The PDK used here is ASAP7 with modified .lib files: the timing, capacitance and power values were changed, while the .lef, .gds and wire RC files are unchanged. All results below are for the modified .lib, and differ from what the original PDK gives.

## src/rtl/mem_request_ctrl_pkg.sv

```systemverilog
// Shared types for the memory request sequencer.
// Optional perf counters are enabled with MEM_REQ_PERF_EN.
package mem_request_ctrl_pkg;

   typedef logic [31:0] word_t;

   typedef enum logic [1:0] {
      IFETCH = 2'd0,
      DWAIT  = 2'd1,
      HALTED = 2'd2
   } reqstate_t;

   localparam int REQ_WAIT_LIMIT_DEF = 256;

endpackage

```

## src/rtl/mem_request_ctrl_if.sv

```systemverilog
// Control-unit / cache-side bundle of the request sequencer.
// MEM_REQ_PERF_EN adds the instr_cnt / stall_cnt outputs.
interface mem_request_ctrl_if;
`ifdef MEM_REQ_PERF_EN
   import mem_request_ctrl_pkg::*;
`endif

   logic ihit;
   logic dhit;
   logic dren_req;
   logic dwen_req;
   logic regwr_req;
   logic halt_req;
   logic iREN;
   logic dREN;
   logic dWEN;
   logic pc_en;
   logic rf_wen;
   logic halt;
   logic err;
`ifdef MEM_REQ_PERF_EN
   word_t instr_cnt;
   word_t stall_cnt;

   modport master (
      input  ihit, dhit, dren_req, dwen_req,
      input  regwr_req, halt_req,
      output iREN, dREN, dWEN, pc_en, rf_wen,
      output halt, err, instr_cnt, stall_cnt
   );

   modport slave (
      output ihit, dhit, dren_req, dwen_req,
      output regwr_req, halt_req,
      input  iREN, dREN, dWEN, pc_en, rf_wen,
      input  halt, err, instr_cnt, stall_cnt
   );
`else
   modport master (
      input  ihit, dhit, dren_req, dwen_req,
      input  regwr_req, halt_req,
      output iREN, dREN, dWEN, pc_en, rf_wen,
      output halt, err
   );

   modport slave (
      output ihit, dhit, dren_req, dwen_req,
      output regwr_req, halt_req,
      input  iREN, dREN, dWEN, pc_en, rf_wen,
      input  halt, err
   );
`endif

endinterface

```

## src/rtl/mem_request_ctrl_sat_counter.sv

```systemverilog
// Up-counter with clear priority and optional saturation at limit.
// With SAT_EN=0 it simply wraps modulo 2^W.
module mem_request_ctrl_sat_counter #(
   parameter int W      = 16,
   parameter bit SAT_EN = 1'b1
) (
   input  logic         CLK,
   input  logic         RST,
   input  logic         clr,
   input  logic         inc,
   input  logic [W-1:0] limit,
   output logic [W-1:0] cnt,
   output logic         sat
);

   assign sat = SAT_EN && (cnt == limit);

   // Clear wins over increment; a saturated count holds.
   always_ff @(posedge CLK or posedge RST) begin
      if (RST) begin
         cnt <= '0;
      end else if (clr) begin
         cnt <= '0;
      end else if (inc && !sat) begin
         cnt <= cnt + 1'b1;
      end
   end

endmodule

```

## src/rtl/mem_request_ctrl.sv

```systemverilog
// Fetch/data-phase sequencer qualifying PC advance and RF writes.
// Define MEM_REQ_PERF_EN to add instruction and stall counters.
module mem_request_ctrl
   import mem_request_ctrl_pkg::*;
#(
   parameter int WAIT_LIMIT = REQ_WAIT_LIMIT_DEF,
   parameter int CNT_W      = 16
) (
   input logic               CLK,
   input logic               RST,
   mem_request_ctrl_if.master bus
);

   reqstate_t        state;
   logic             ld_q;
   logic             st_q;
   logic             err_q;
   logic [CNT_W-1:0] wait_cnt;
   logic             wait_sat;
   logic             wait_inc;
   logic             in_if;
   logic             in_dw;
   logic             in_ht;
   logic             ifire;
   logic             dfire;
   logic             mem_op;
   logic             pc_en;

   assign in_if  = (state == IFETCH);
   assign in_dw  = (state == DWAIT);
   assign in_ht  = (state == HALTED);
   assign ifire  = in_if & bus.ihit;
   assign dfire  = in_dw & bus.dhit;
   assign mem_op = bus.dren_req | bus.dwen_req;

   // Only an unanswered in-phase request counts; any hit or state
   // change restarts the wait.
   assign wait_inc = (in_if & ~bus.ihit) | (in_dw & ~bus.dhit);

   mem_request_ctrl_sat_counter #(
      .W      (CNT_W),
      .SAT_EN (1'b1)
   ) u_wait (
      .CLK   (CLK),
      .RST   (RST),
      .clr   (~wait_inc),
      .inc   (wait_inc),
      .limit (CNT_W'(WAIT_LIMIT)),
      .cnt   (wait_cnt),
      .sat   (wait_sat)
   );

   // Phase sequencing; HALT outranks a memory decode on the same ihit.
   always_ff @(posedge CLK or posedge RST) begin
      if (RST) begin
         state <= IFETCH;
         ld_q  <= 1'b0;
         st_q  <= 1'b0;
      end else begin
         unique case (state)
            IFETCH: begin
               if (bus.ihit) begin
                  if (bus.halt_req) begin
                     state <= HALTED;
                  end else if (mem_op) begin
                     ld_q  <= bus.dren_req;
                     st_q  <= bus.dwen_req;
                     state <= DWAIT;
                  end
               end
            end
            DWAIT: begin
               if (bus.dhit) begin
                  ld_q  <= 1'b0;
                  st_q  <= 1'b0;
                  state <= IFETCH;
               end
            end
            HALTED: state <= HALTED;
            default: state <= IFETCH;
         endcase
      end
   end

   // Timeout is sticky until reset; requests keep going regardless.
   always_ff @(posedge CLK or posedge RST) begin
      if (RST) begin
         err_q <= 1'b0;
      end else if (wait_sat) begin
         err_q <= 1'b1;
      end
   end

   // Store wins an illegal load+store decode.
   assign pc_en = ~RST & ((ifire & ~bus.halt_req & ~mem_op) | dfire);

   assign bus.iREN   = ~RST & in_if;
   assign bus.dREN   = ~RST & in_dw & ld_q & ~st_q;
   assign bus.dWEN   = ~RST & in_dw & st_q;
   assign bus.pc_en  = pc_en;
   assign bus.rf_wen = pc_en & bus.regwr_req;
   assign bus.halt   = ~RST & in_ht;
   assign bus.err    = ~RST & (err_q | wait_sat);

`ifdef MEM_REQ_PERF_EN
   word_t instr_cnt;
   word_t stall_cnt;
   logic  instr_wrap;
   logic  stall_wrap;

   mem_request_ctrl_sat_counter #(
      .W      (32),
      .SAT_EN (1'b0)
   ) u_instr (
      .CLK   (CLK),
      .RST   (RST),
      .clr   (1'b0),
      .inc   (pc_en | (ifire & bus.halt_req)),
      .limit ('0),
      .cnt   (instr_cnt),
      .sat   (instr_wrap)
   );

   mem_request_ctrl_sat_counter #(
      .W      (32),
      .SAT_EN (1'b0)
   ) u_stall (
      .CLK   (CLK),
      .RST   (RST),
      .clr   (1'b0),
      .inc   (~in_ht & ~pc_en),
      .limit ('0),
      .cnt   (stall_cnt),
      .sat   (stall_wrap)
   );

   assign bus.instr_cnt = instr_cnt;
   assign bus.stall_cnt = stall_cnt;
`endif

endmodule

```

## src/flat_wrapper.sv

```systemverilog
// flat-port wrapper written by rule: the top's interface ports become plain ports
module mem_request_ctrl_flat import mem_request_ctrl_pkg::*;
#(
   parameter int WAIT_LIMIT = REQ_WAIT_LIMIT_DEF,
   parameter int CNT_W      = 16
)
  (CLK, RST, bus_ihit, bus_dhit, bus_dren_req, bus_dwen_req, bus_regwr_req, bus_halt_req, bus_iREN, bus_dREN, bus_dWEN, bus_pc_en, bus_rf_wen, bus_halt, bus_err);
  mem_request_ctrl_if bus_i ();
  input logic CLK;
  input logic RST;
  input wire logic [$bits(bus_i.ihit)-1:0] bus_ihit;
  input wire logic [$bits(bus_i.dhit)-1:0] bus_dhit;
  input wire logic [$bits(bus_i.dren_req)-1:0] bus_dren_req;
  input wire logic [$bits(bus_i.dwen_req)-1:0] bus_dwen_req;
  input wire logic [$bits(bus_i.regwr_req)-1:0] bus_regwr_req;
  input wire logic [$bits(bus_i.halt_req)-1:0] bus_halt_req;
  output wire logic [$bits(bus_i.iREN)-1:0] bus_iREN;
  output wire logic [$bits(bus_i.dREN)-1:0] bus_dREN;
  output wire logic [$bits(bus_i.dWEN)-1:0] bus_dWEN;
  output wire logic [$bits(bus_i.pc_en)-1:0] bus_pc_en;
  output wire logic [$bits(bus_i.rf_wen)-1:0] bus_rf_wen;
  output wire logic [$bits(bus_i.halt)-1:0] bus_halt;
  output wire logic [$bits(bus_i.err)-1:0] bus_err;
  assign bus_i.ihit = bus_ihit;
  assign bus_i.dhit = bus_dhit;
  assign bus_i.dren_req = bus_dren_req;
  assign bus_i.dwen_req = bus_dwen_req;
  assign bus_i.regwr_req = bus_regwr_req;
  assign bus_i.halt_req = bus_halt_req;
  assign bus_iREN = bus_i.iREN;
  assign bus_dREN = bus_i.dREN;
  assign bus_dWEN = bus_i.dWEN;
  assign bus_pc_en = bus_i.pc_en;
  assign bus_rf_wen = bus_i.rf_wen;
  assign bus_halt = bus_i.halt;
  assign bus_err = bus_i.err;
  mem_request_ctrl #(.WAIT_LIMIT(WAIT_LIMIT), .CNT_W(CNT_W)) u_core (.CLK(CLK), .RST(RST), .bus(bus_i));
endmodule
```

## config.mk

```make
export PLATFORM = asap7
export DESIGN_NAME = mem_request_ctrl_flat
export DESIGN_NICKNAME = d
export VERILOG_FILES = /design/src/rtl/mem_request_ctrl_pkg.sv /design/src/rtl/mem_request_ctrl_if.sv /design/src/rtl/mem_request_ctrl_sat_counter.sv /design/src/rtl/mem_request_ctrl.sv /design/src/flat_wrapper.sv
export SDC_FILE = /design/constraint.sdc
export NUM_CORES = 1
export LEC_CHECK = 0
export BUFFER_PORTS_ARGS = -buffer_cell BUFx2_ASAP7_75t_R
export CAP_MARGIN = 10
export CORE_UTILIZATION = 30
export CORNER = WC
export CTS_BUF_LIST = BUFx8_ASAP7_75t_R
export CTS_CLUSTER_DIAMETER = 50
export DETAILED_ROUTE_END_ITERATION = 10
export MAX_ROUTING_LAYER = M5
export PLACE_DENSITY = 0.57
export SYNTH_ARGS = -nofsm -noshare
export SYNTH_HDL_FRONTEND = slang
export SYNTH_SLANG_ARGS = --single-unit
export WC_NLDM_LIB_FILES = /design/modified/asap7sc7p5t_AO_RVT_SS_nldm_211120.lib /design/modified/asap7sc7p5t_INVBUF_RVT_SS_nldm_220122.lib /design/modified/asap7sc7p5t_OA_RVT_SS_nldm_211120.lib /design/modified/asap7sc7p5t_SIMPLE_RVT_SS_nldm_211120.lib /design/modified/asap7sc7p5t_SEQ_RVT_SS_nldm_220123.lib
```

## constraint.sdc

```tcl
# times in ps, capacitances in fF
create_clock -name CLK -period 590 [get_ports CLK]
set_input_delay 88.5 -clock CLK [delete_from_list [all_inputs] [get_ports CLK]]
set_output_delay 88.5 -clock CLK [all_outputs]
set_load 10 [all_outputs]
```

## asap7_excerpts/config.mk

```make
# Excerpt of asap7/config.mk
# The design's config.mk overrides what is set with ?=.
export DONT_USE_CELLS          = *x1p*_ASAP7* *xp*_ASAP7*
export DONT_USE_CELLS          += SDF* ICG*
export IO_PLACER_H             ?= M4
export IO_PLACER_V             ?= M5
export PLACE_DENSITY ?= 0.60
export MIN_ROUTING_LAYER       ?= M2
export MIN_CLK_ROUTING_LAYER   ?= M4
export MAX_ROUTING_LAYER       ?= M7
```

## asap7_excerpts/tech.lef

```lef
# Excerpt of asap7/lef/asap7_tech_1x_201209.lef
LAYER M2
  TYPE ROUTING ;
  DIRECTION HORIZONTAL ;
  WIDTH 0.018 ;
  PITCH 0.045 0.036 ;
END M2
LAYER M3
  TYPE ROUTING ;
  DIRECTION VERTICAL ;
  PITCH 0.036 ;
  WIDTH 0.018 ;
END M3
LAYER M4
  TYPE ROUTING ;
  DIRECTION HORIZONTAL ;
  PITCH 0.048 ;
  WIDTH 0.024 ;
END M4
LAYER M5
  TYPE ROUTING ;
  DIRECTION VERTICAL ;
  PITCH 0.048 ;
  WIDTH 0.024 ;
END M5
LAYER M6
  TYPE ROUTING ;
  DIRECTION HORIZONTAL ;
  PITCH 0.064 ;
  WIDTH 0.032 ;
END M6
LAYER M7
  TYPE ROUTING ;
  DIRECTION VERTICAL ;
  PITCH 0.064 ;
  WIDTH 0.032 ;
  TYPE ROUTING ;
  DIRECTION VERTICAL ;
END M7
# Excerpt of asap7/lef/asap7sc7p5t_28_R_1x_220121a.lef
SITE asap7sc7p5t
  CLASS CORE ;
  SIZE 0.054 BY 0.270 ;
END asap7sc7p5t
```

## asap7_excerpts/setRC.tcl

```tcl
# Excerpt of asap7/setRC.tcl
# Resistance in kohm and capacitance in fF, per um of wire. Final timing uses extracted values instead.
set_layer_rc -layer M2 -resistance 4.62311E-02 -capacitance 1.84542E-01
set_layer_rc -layer M3 -resistance 3.63251E-02 -capacitance 1.53955E-01
set_layer_rc -layer M4 -resistance 2.03083E-02 -capacitance 1.89434E-01
set_layer_rc -layer M5 -resistance 1.93005E-02 -capacitance 1.71593E-01
set_layer_rc -layer M6 -resistance 1.18619E-02 -capacitance 1.76146E-01
set_layer_rc -layer M7 -resistance 1.25311E-02 -capacitance 1.47030E-01
set_wire_rc -signal -resistance 3.23151E-02 -capacitance 1.73323E-01
set_wire_rc -clock -resistance 5.13971E-02 -capacitance 1.44549E-01
```

## asap7_excerpts/modified/cells.lib

```liberty
/* modified .lib (not the original values) */
/* Excerpt of the modified library that the flow read. It holds, for a selection of cell families,
   the type with the most total area after synthesis. Some cells of the worst setup path after
   synthesis are included. Delay tables are given for some arcs of that path, cut to the rows and
   columns near its slews and loads. Of an arc's conditions, only those that set its delay on the
   path are kept. The other tables are samples, cut to their first index points. All files have the
   units and conditions of the first. Other cells, attributes and tables are omitted. */
/* /design/modified/asap7sc7p5t_AO_RVT_SS_nldm_211120.lib (modified) */
library (asap7sc7p5t_AO_RVT_SS_nldm_211120) {
  delay_model : table_lookup;
  capacitive_load_unit (1,ff);
  leakage_power_unit : "1pW";
  time_unit : "1ps";
  voltage_unit : "1V";
  input_threshold_pct_fall : 50;
  input_threshold_pct_rise : 50;
  nom_voltage : 0.63;
  output_threshold_pct_fall : 50;
  output_threshold_pct_rise : 50;
  slew_lower_threshold_pct_fall : 10;
  slew_lower_threshold_pct_rise : 10;
  slew_upper_threshold_pct_fall : 90;
  slew_upper_threshold_pct_rise : 90;
  lu_table_template (delay_template_7x7_x1) {
    variable_1 : input_net_transition;
    variable_2 : total_output_net_capacitance;
  }
  cell (AOI211x1_ASAP7_75t_R) {
    area : 0.17496;
    leakage_power () {
      value : 736.835;
    }
    pin (Y) {
      direction : output;
      function : "(!A1 * !B * !C) + (!A2 * !B * !C)";
      max_capacitance : 46.08;
      timing () {
        related_pin : "A1";
        timing_sense : negative_unate;
        timing_type : combinational;
        cell_rise (delay_template_7x7_x1) {
          index_1 ("5, 10");
          index_2 ("0.72, 1.44, 2.88");
          values ( \
            "15.1228, 20.4029, 30.9187", \
            "16.1946, 21.4789, 32.0021" \
          );
        }
      }
    }
    pin (A1) {
      direction : input;
      capacitance : 0.661836;
    }
    pin (A2) {
      direction : input;
      capacitance : 0.73329;
    }
    pin (B) {
      direction : input;
      capacitance : 0.713501;
    }
    pin (C) {
      direction : input;
      capacitance : 0.786836;
    }
  }
}
/* /design/modified/asap7sc7p5t_INVBUF_RVT_SS_nldm_220122.lib (modified) */
library (asap7sc7p5t_INVBUF_RVT_SS_nldm_211120) {
  lu_table_template (delay_template_7x7_x1) {
    variable_1 : input_net_transition;
    variable_2 : total_output_net_capacitance;
  }
  cell (BUFx6f_ASAP7_75t_R) {
    area : 0.1458;
    leakage_power () {
      value : 4243.28;
    }
    pin (Y) {
      direction : output;
      function : "A";
      max_capacitance : 184.32;
      timing () {
        related_pin : "A";
        timing_sense : positive_unate;
        timing_type : combinational;
        cell_rise (delay_template_7x7_x1) {
          index_1 ("5, 10, 20");
          index_2 ("2.88, 5.76, 11.52");
          values ( \
            "11.9094, 14.1064, 18.0042", \
            "13.0125, 15.2469, 19.1122", \
            "15.1324, 17.311, 21.1759" \
          );
        }
      }
    }
    pin (A) {
      direction : input;
      capacitance : 0.850622;
    }
  }
  cell (INVx1_ASAP7_75t_R) {
    area : 0.04374;
    leakage_power () {
      value : 417.223;
    }
    pin (Y) {
      direction : output;
      function : "!A";
      max_capacitance : 46.08;
      timing () {
        related_pin : "A";
        timing_sense : negative_unate;
        timing_type : combinational;
        cell_rise (delay_template_7x7_x1) {
          index_1 ("5, 10, 20");
          index_2 ("11.52, 23.04");
          values ( \
            "86.2373, 166.455", \
            "88.168, 168.373", \
            "92.0894, 172.346" \
          );
        }
      }
    }
    pin (A) {
      direction : input;
      capacitance : 0.457225;
    }
  }
}
/* /design/modified/asap7sc7p5t_OA_RVT_SS_nldm_211120.lib (modified) */
library (asap7sc7p5t_OA_RVT_SS_nldm_211120) {
  lu_table_template (delay_template_7x7_x1) {
    variable_1 : input_net_transition;
    variable_2 : total_output_net_capacitance;
  }
  cell (OA21x2_ASAP7_75t_R) {
    area : 0.10206;
    pin (Y) {
      direction : output;
      function : "(A1 * B) + (A2 * B)";
      max_capacitance : 92.16;
      timing () {
        related_pin : "B";
        timing_sense : positive_unate;
        timing_type : combinational;
        when : "(A1 * !A2)";
        cell_rise (delay_template_7x7_x1) {
          index_1 ("80, 160, 320");
          index_2 ("2.88, 5.76, 11.52, 23.04");
          values ( \
            "59.8409, 71.1917, 92.1128, 132.994", \
            "73.3612, 84.9109, 106.003, 147.395", \
            "93.094, 105.172, 126.524, 167.61" \
          );
        }
      }
    }
    pin (A1) {
      direction : input;
      capacitance : 0.502745;
    }
    pin (A2) {
      direction : input;
      capacitance : 0.532066;
    }
    pin (B) {
      direction : input;
      capacitance : 0.520976;
    }
  }
  cell (OAI21x1_ASAP7_75t_R) {
    area : 0.11664;
    leakage_power () {
      value : 878.237;
    }
    pin (Y) {
      direction : output;
      function : "(!A1 * !A2) + (!B)";
      max_capacitance : 46.08;
    }
    pin (A1) {
      direction : input;
      capacitance : 1.00768;
    }
    pin (A2) {
      direction : input;
      capacitance : 0.85688;
    }
    pin (B) {
      direction : input;
      capacitance : 1.14421;
    }
  }
}
/* /design/modified/asap7sc7p5t_SIMPLE_RVT_SS_nldm_211120.lib (modified) */
library (asap7sc7p5t_SIMPLE_RVT_SS_nldm_211120) {
  lu_table_template (delay_template_7x7_x1) {
    variable_1 : input_net_transition;
    variable_2 : total_output_net_capacitance;
  }
  power_lut_template (power_template_7x7_x1) {
    variable_1 : input_transition_time;
    variable_2 : total_output_net_capacitance;
  }
  cell (AND2x2_ASAP7_75t_R) {
    area : 0.08748;
    pin (Y) {
      direction : output;
      function : "(A * B)";
      max_capacitance : 92.16;
      timing () {
        related_pin : "B";
        timing_sense : positive_unate;
        timing_type : combinational;
        cell_rise (delay_template_7x7_x1) {
          index_1 ("80, 160");
          index_2 ("2.88, 5.76, 11.52");
          values ( \
            "31.4236, 37.3308, 48.3179", \
            "38.907, 44.7139, 55.89" \
          );
        }
      }
    }
    pin (A) {
      direction : input;
      capacitance : 0.456446;
    }
    pin (B) {
      direction : input;
      capacitance : 0.500196;
    }
  }
  cell (AND3x1_ASAP7_75t_R) {
    area : 0.08748;
    leakage_power () {
      value : 663.432;
    }
    pin (Y) {
      direction : output;
      function : "(A * B * C)";
      max_capacitance : 46.08;
      internal_power () {
        related_pin : "C";
        rise_power (power_template_7x7_x1) {
          index_1 ("5, 10");
          index_2 ("0.72, 1.44, 2.88");
          values ( \
            "0.0516934, 0.0536144, 0.0555896", \
            "0.0504598, 0.052338, 0.0543112" \
          );
        }
      }
    }
    pin (A) {
      direction : input;
      capacitance : 0.559641;
    }
    pin (B) {
      direction : input;
      capacitance : 0.521356;
    }
    pin (C) {
      direction : input;
      capacitance : 0.52055;
    }
  }
  cell (NAND2x1_ASAP7_75t_R) {
    area : 0.08748;
    leakage_power () {
      value : 673.134;
    }
    pin (Y) {
      direction : output;
      function : "(!A) + (!B)";
      max_capacitance : 46.08;
      timing () {
        related_pin : "A";
        timing_sense : negative_unate;
        timing_type : combinational;
        cell_rise (delay_template_7x7_x1) {
          index_1 ("5, 10, 20");
          index_2 ("0.72, 1.44");
          values ( \
            "9.51061, 12.5263", \
            "10.5553, 13.5968", \
            "12.803, 15.8261" \
          );
        }
      }
      internal_power () {
        related_pin : "B";
        rise_power (power_template_7x7_x1) {
          index_1 ("5, 10");
          index_2 ("0.72, 1.44");
          values ( \
            "0.145544, 0.150096", \
            "0.139566, 0.145267" \
          );
        }
      }
    }
    pin (A) {
      direction : input;
      capacitance : 0.795413;
    }
    pin (B) {
      direction : input;
      capacitance : 0.795022;
    }
  }
  cell (NOR2x1_ASAP7_75t_R) {
    area : 0.08748;
    leakage_power () {
      value : 1176.7;
    }
    pin (Y) {
      direction : output;
      function : "(!A * !B)";
      max_capacitance : 46.08;
      timing () {
        related_pin : "A";
        timing_sense : negative_unate;
        timing_type : combinational;
        cell_rise (delay_template_7x7_x1) {
          index_1 ("5, 10");
          index_2 ("0.72, 1.44");
          values ( \
            "11.7135, 15.6196", \
            "13.0845, 17.0196" \
          );
        }
      }
    }
    pin (A) {
      direction : input;
      capacitance : 0.864989;
    }
    pin (B) {
      direction : input;
      capacitance : 0.879202;
    }
  }
  cell (OR4x1_ASAP7_75t_R) {
    area : 0.10206;
    leakage_power () {
      value : 640.429;
    }
    pin (Y) {
      direction : output;
      function : "(A) + (B) + (C) + (D)";
      max_capacitance : 46.08;
      timing () {
        related_pin : "A";
        timing_sense : positive_unate;
        timing_type : combinational;
        cell_rise (delay_template_7x7_x1) {
          index_1 ("5, 10, 20");
          index_2 ("0.72, 1.44, 2.88");
          values ( \
            "15.0799, 18.8972, 26.2103", \
            "16.5458, 20.3639, 27.7168", \
            "19.3117, 23.1377, 30.4056" \
          );
        }
      }
    }
    pin (A) {
      direction : input;
      capacitance : 0.432111;
    }
    pin (B) {
      direction : input;
      capacitance : 0.397706;
    }
    pin (C) {
      direction : input;
      capacitance : 0.394565;
    }
    pin (D) {
      direction : input;
      capacitance : 0.409458;
    }
  }
  cell (TIEHIx1_ASAP7_75t_R) {
    area : 0.04374;
    leakage_power () {
      value : 0.575545;
    }
    pin (H) {
      direction : output;
      function : "1";
    }
  }
  cell (XOR2x2_ASAP7_75t_R) {
    area : 0.16038;
    leakage_power () {
      value : 2106.58;
    }
    pin (Y) {
      direction : output;
      function : "(A * !B) + (!A * B)";
      max_capacitance : 92.16;
      timing () {
        related_pin : "A";
        timing_sense : positive_unate;
        timing_type : combinational;
        when : "!B";
        cell_rise (delay_template_7x7_x1) {
          index_1 ("5, 10");
          index_2 ("1.44, 2.88");
          values ( \
            "34.0164, 40.3038", \
            "35.5164, 41.7903" \
          );
        }
      }
    }
    pin (A) {
      direction : input;
      capacitance : 0.610024;
    }
    pin (B) {
      direction : input;
      capacitance : 0.648832;
    }
  }
}
/* /design/modified/asap7sc7p5t_SEQ_RVT_SS_nldm_220123.lib (modified) */
library (asap7sc7p5t_SEQ_RVT_SS_nldm_220123) {
  lu_table_template (delay_template_7x7) {
    variable_1 : input_net_transition;
    variable_2 : total_output_net_capacitance;
  }
  power_lut_template (passive_power_template_7x1) {
    variable_1 : input_transition_time;
  }
  cell (DFFASRHQNx1_ASAP7_75t_R) {
    area : 0.37908;
    leakage_power () {
      value : 3323.64;
    }
    pin (QN) {
      direction : output;
      function : "IQN";
      max_capacitance : 46.08;
      timing () {
        related_pin : "CLK";
        timing_sense : non_unate;
        timing_type : rising_edge;
        cell_rise (delay_template_7x7) {
          index_1 ("5, 10, 20");
          index_2 ("0.72, 1.44");
          values ( \
            "53.5419, 59.3147", \
            "54.8497, 60.633", \
            "57.4897, 63.2785" \
          );
        }
      }
    }
    pin (CLK) {
      direction : input;
      capacitance : 0.429642;
      internal_power () {
        when : "(!D * !RESETN * !SETN * !QN)";
        rise_power (passive_power_template_7x1) {
          index_1 ("5, 10");
          values ( \
            "0.163446, 0.162236" \
          );
        }
      }
    }
    pin (D) {
      direction : input;
      capacitance : 0.522533;
    }
    pin (RESETN) {
      direction : input;
      capacitance : 0.696985;
    }
    pin (SETN) {
      direction : input;
      capacitance : 1.01615;
    }
    ff (IQN,IQNN) {
      clear : "!SETN";
      clocked_on : "CLK";
      next_state : "!D";
      preset : "!RESETN";
    }
  }
}
```

# results with the modified .lib
### The excerpt's cells in the synthesized netlist

Cells by type
* DFFASRHQNx1: number 21, area 7.961 µm²
* AND3x1: number 13, area 1.137 µm²
* NAND2x1: number 10, area 0.875 µm²
* OR4x1: number 6, area 0.612 µm²
* OAI21x1: number 5, area 0.583 µm²
* AND2x2: number 6, area 0.525 µm²
* INVx1: number 11, area 0.481 µm²
* BUFx6f: number 3, area 0.437 µm²
* AOI211x1: number 2, area 0.350 µm²
* XOR2x2: number 2, area 0.321 µm²
* OA21x2: number 2, area 0.204 µm²
* NOR2x1: number 2, area 0.175 µm²
* TIEHIx1: number 1, area 0.044 µm²
* types not in the excerpt (13): number 34, area 3.397 µm²
* total: number 118, area 17.102 µm²

### Cell delays on the worst setup path before layout

No wires, ideal clock.

* path type: in2out
* arrival at the input port: 88.5 ps

Arc by arc
* INVx1: pins A to Y, transitions fall to rise, input slew 0.0 ps, fanout 24, load capacitance 16.20 fF, arc delay 116.9 ps
* OA21x2: pins B to Y, transitions rise to rise, input slew 253.0 ps, fanout 2, load capacitance 10.50 fF, arc delay 114.2 ps
* AND2x2: pins B to Y, transitions rise to rise, input slew 93.4 ps, fanout 1, load capacitance 10.00 fF, arc delay 46.7 ps

* data arrival time: 366.2 ps
* data required time: 501.5 ps
* slack: 135.3 ps

# results with the modified .lib
==> flow_summary.json <==
{
  "areaGrowthSynthToFinish_pct": 19.5,
  "placed_cells": 199,
  "vdd_ir_drop_max_mv": 1.01,
  "dp_hpwl_um": 224,
  "core_um2": 54.7,
  "synthTopCellsByArea": "DFFASRHQNx1 (47%), AND3x1 (6.6%), NAND2x1 (5.1%)",
  "cts_root_buffer": "BUFx8",
  "fin_setup_tns_ps": 0,
  "vias_per_cell": 5.70,
  "cts_buffers": 3,
  "final_cell_count_no_fill": 203,
  "setup_violations": 0,
  "synth_seq_cells": 21,
  "postCtsSetupRepairBufs": 0,
  "grt_pass1_vias": 1077,
  "placementRows": 27,
  "timing.final.crit_share_pct": 60.9,
  "reg2reg_slack_ps": 258,
  "post_drt_wl_per_cell_um": 1.47,
  "fmaxAchievable_mhz": 2780,
  "hold_buffers": 0,
  "drv_slew": 0,
  "syn_avg_cell_area_um2": 0.145,
  "syn_area_um2": 17.1,
  "cp-start-kind": "register",
  "hold_slack_ps": 55.9,
  "h-tree-depth": 1,
  "overflow": 0,
  "grt_setup_unrepaired": "false",
  "synthDistinctLibCells": 26,
  "io_pins": 15,
  "multiInputGateArea_um2": 7.71,
  "cts.path.max_buffers": 2,
  "die_x_um": 9.55,
  "synth_top_area_share_pct": 46.5,
  "synthCells": 118,
  "cts_resized": 0,
  "fin_crit_ps": 359,
  "grt.total_usage_pct": 5.38,
  "die_h_um": 9.55,
  "dr_total_vias": 1158,
  "start_util_pct": 31.3,
  "synth_largest_area_cell": "DFFASRHQNx1",
  "clock_sinks": 21,
  "power.leakage_nw": 120,
  "outcome": "complete, no violations",
  "critPathArrivalTime_ps": 271,
  "grt_pass1_wl_um": 479,
  "port_buffers": 14,
  "finalWeightedCongestion": 0.539,
  "worstPathRequired_ps": 501,
  "n_fill_cell": 266,
  "pwr_density_cell_mw_per_mm2": 3960,
  "wirelength_um": 298,
  "cts_tree": "built",
  "cap_viol_max_count": 0,
  "layout-drive-gt1-share_pct": 22.8,
  "dieArea_um2": 91.2,
  "power_mw": 0.0809,
  "hold_violations": 0,
  "worst_slew_pin_slew_ps": 74.8,
  "maxSlewHeadroom_pct": 76.6,
  "nNetsFinal": 158,
  "drt_first_pass_iters": 3,
  "drc": 0,
  "ys_warn_count": 1,
  "insertedDiodeCount": 0,
  "seq_area_frac_synth_pct": 46.5,
  "path_class": "register to primary output",
  "clk_pin_slew_ps": 13,
  "hp-class": "register to register",
  "ant_nets": 0,
  "grt_max_degree": 24,
  "area.sequential_um2": 7.96,
  "first_iter_violations": 26,
  "end_kind": "primary output",
  "clk_latency_ps": 35,
  "final_cell_mix": "DFFASRHQNx1 (21), TIEHIx1 (21), BUFx2 (14)",
  "fin_worst_skew_ps": 1.25,
  "cp_max_fo": 6
}
-- critical path, stage by stage (launching register included) --
cell and delay, ps:
DFFASRHQNx1 73, INVx1 47, NAND2x1 23, OR4x1 46, INVx1 13, BUFx2 33
-- per-layer routing --
| layer | routed length, µm | track usage (%) |
|---|---|---|
| M6 | 0 | - |
| M3 | 143 | 8.05 |
| M7 | 0 | - |
| M2 | 131 | 10.0 |
| M4 | 22 | 1.70 |
| M5 | 0 | 0.288 |
-- synth_stat cells --
| cell | n |
|---|---|
| NAND2x1 | 10 |
| OAI21x1 | 5 |
| BUFx6f | 3 |
| XOR2x2 | 2 |
| OA211x2 | 1 |
| AOI211x1 | 2 |
| INVx1 | 11 |
| OR4x1 | 6 |
| AND3x1 | 13 |
| NOR3x1 | 1 |
| AND5x1 | 1 |
| OR5x1 | 3 |
| OR2x2 | 3 |
| OR3x1 | 6 |
| AND4x1 | 5 |
| TIEHIx1 | 1 |
| AND2x2 | 6 |
| NOR2x1 | 2 |
| OA21x2 | 2 |
| BUFx2 | 4 |
| AO21x1 | 3 |
| AO32x1 | 2 |
| AOI21x1 | 2 |
| DFFASRHQNx1 | 21 |
| BUFx3 | 2 |
| NAND3x1 | 1 |
-- cell families after synthesis --
family | synth area share, %
AOI/OAI and AO/OA | 11.6
xor gates and xnor gates | 1.88
buffers and inverters | 8.10
DFF | 46.5
other | 0.256
and+or+nand+nor | 31.6
-- power breakdown --
group          switching (mW)  internal (mW)
Combinational          0.0212         0.0122
Sequential            0.00493         0.0215
Clock                  0.0102         0.0107
-- layout make-up --
| cell class | instances | share of cell area [%] |
|---|---|---|
| clock buffer | 3 | 2.57 |
| clock inverter | 1 | 0.357 |
| inverter | 11 | 2.35 |
| multi-input combinational | 76 | 37.7 |
| sequential | 21 | 38.9 |
| tap | 54 | 7.70 |
| tie | 21 | 4.49 |
| timing repair buffer | 16 | 5.85 |
-- through the flow --
stage / setup WS [ps] / cell area, µm² / util [%]
2_1_floorplan: 135 / 18.0 / -
3_3_place_gp: 267 / 19.8 / 36.3
3_5_place_dp: 261 / 19.8 / 36.3
4_1_cts: 231 / 20.4 / 37.4
5_1_grt: 220 / 20.4 / 37.4
6_report: 231 / 20.4 / 37.4
-- final timing paths --
kind | cells past startpoint | startpoint | endpoint
max | 5 | u_core.state[0] | bus_dREN
min | 1 | u_core.err_q | u_core.err_q
max reg2reg | 4 | u_core.u_wait.cnt[0] | u_core.u_wait.cnt[12]
min reg2reg | 1 | u_core.err_q | u_core.err_q
max in group asynchronous | 3 | RST | u_core.u_wait.cnt[7]
min in group asynchronous | 3 | RST | u_core.ld_q
-- sequential cells by signal, summed over array words and instances (netlist names) --
register and count:
u_core.err_q 1, u_core.ld_q 1, u_core.st_q 1, u_core.state 2, u_core.u_wait.cnt 16
(Power assumes the default switching activity.)
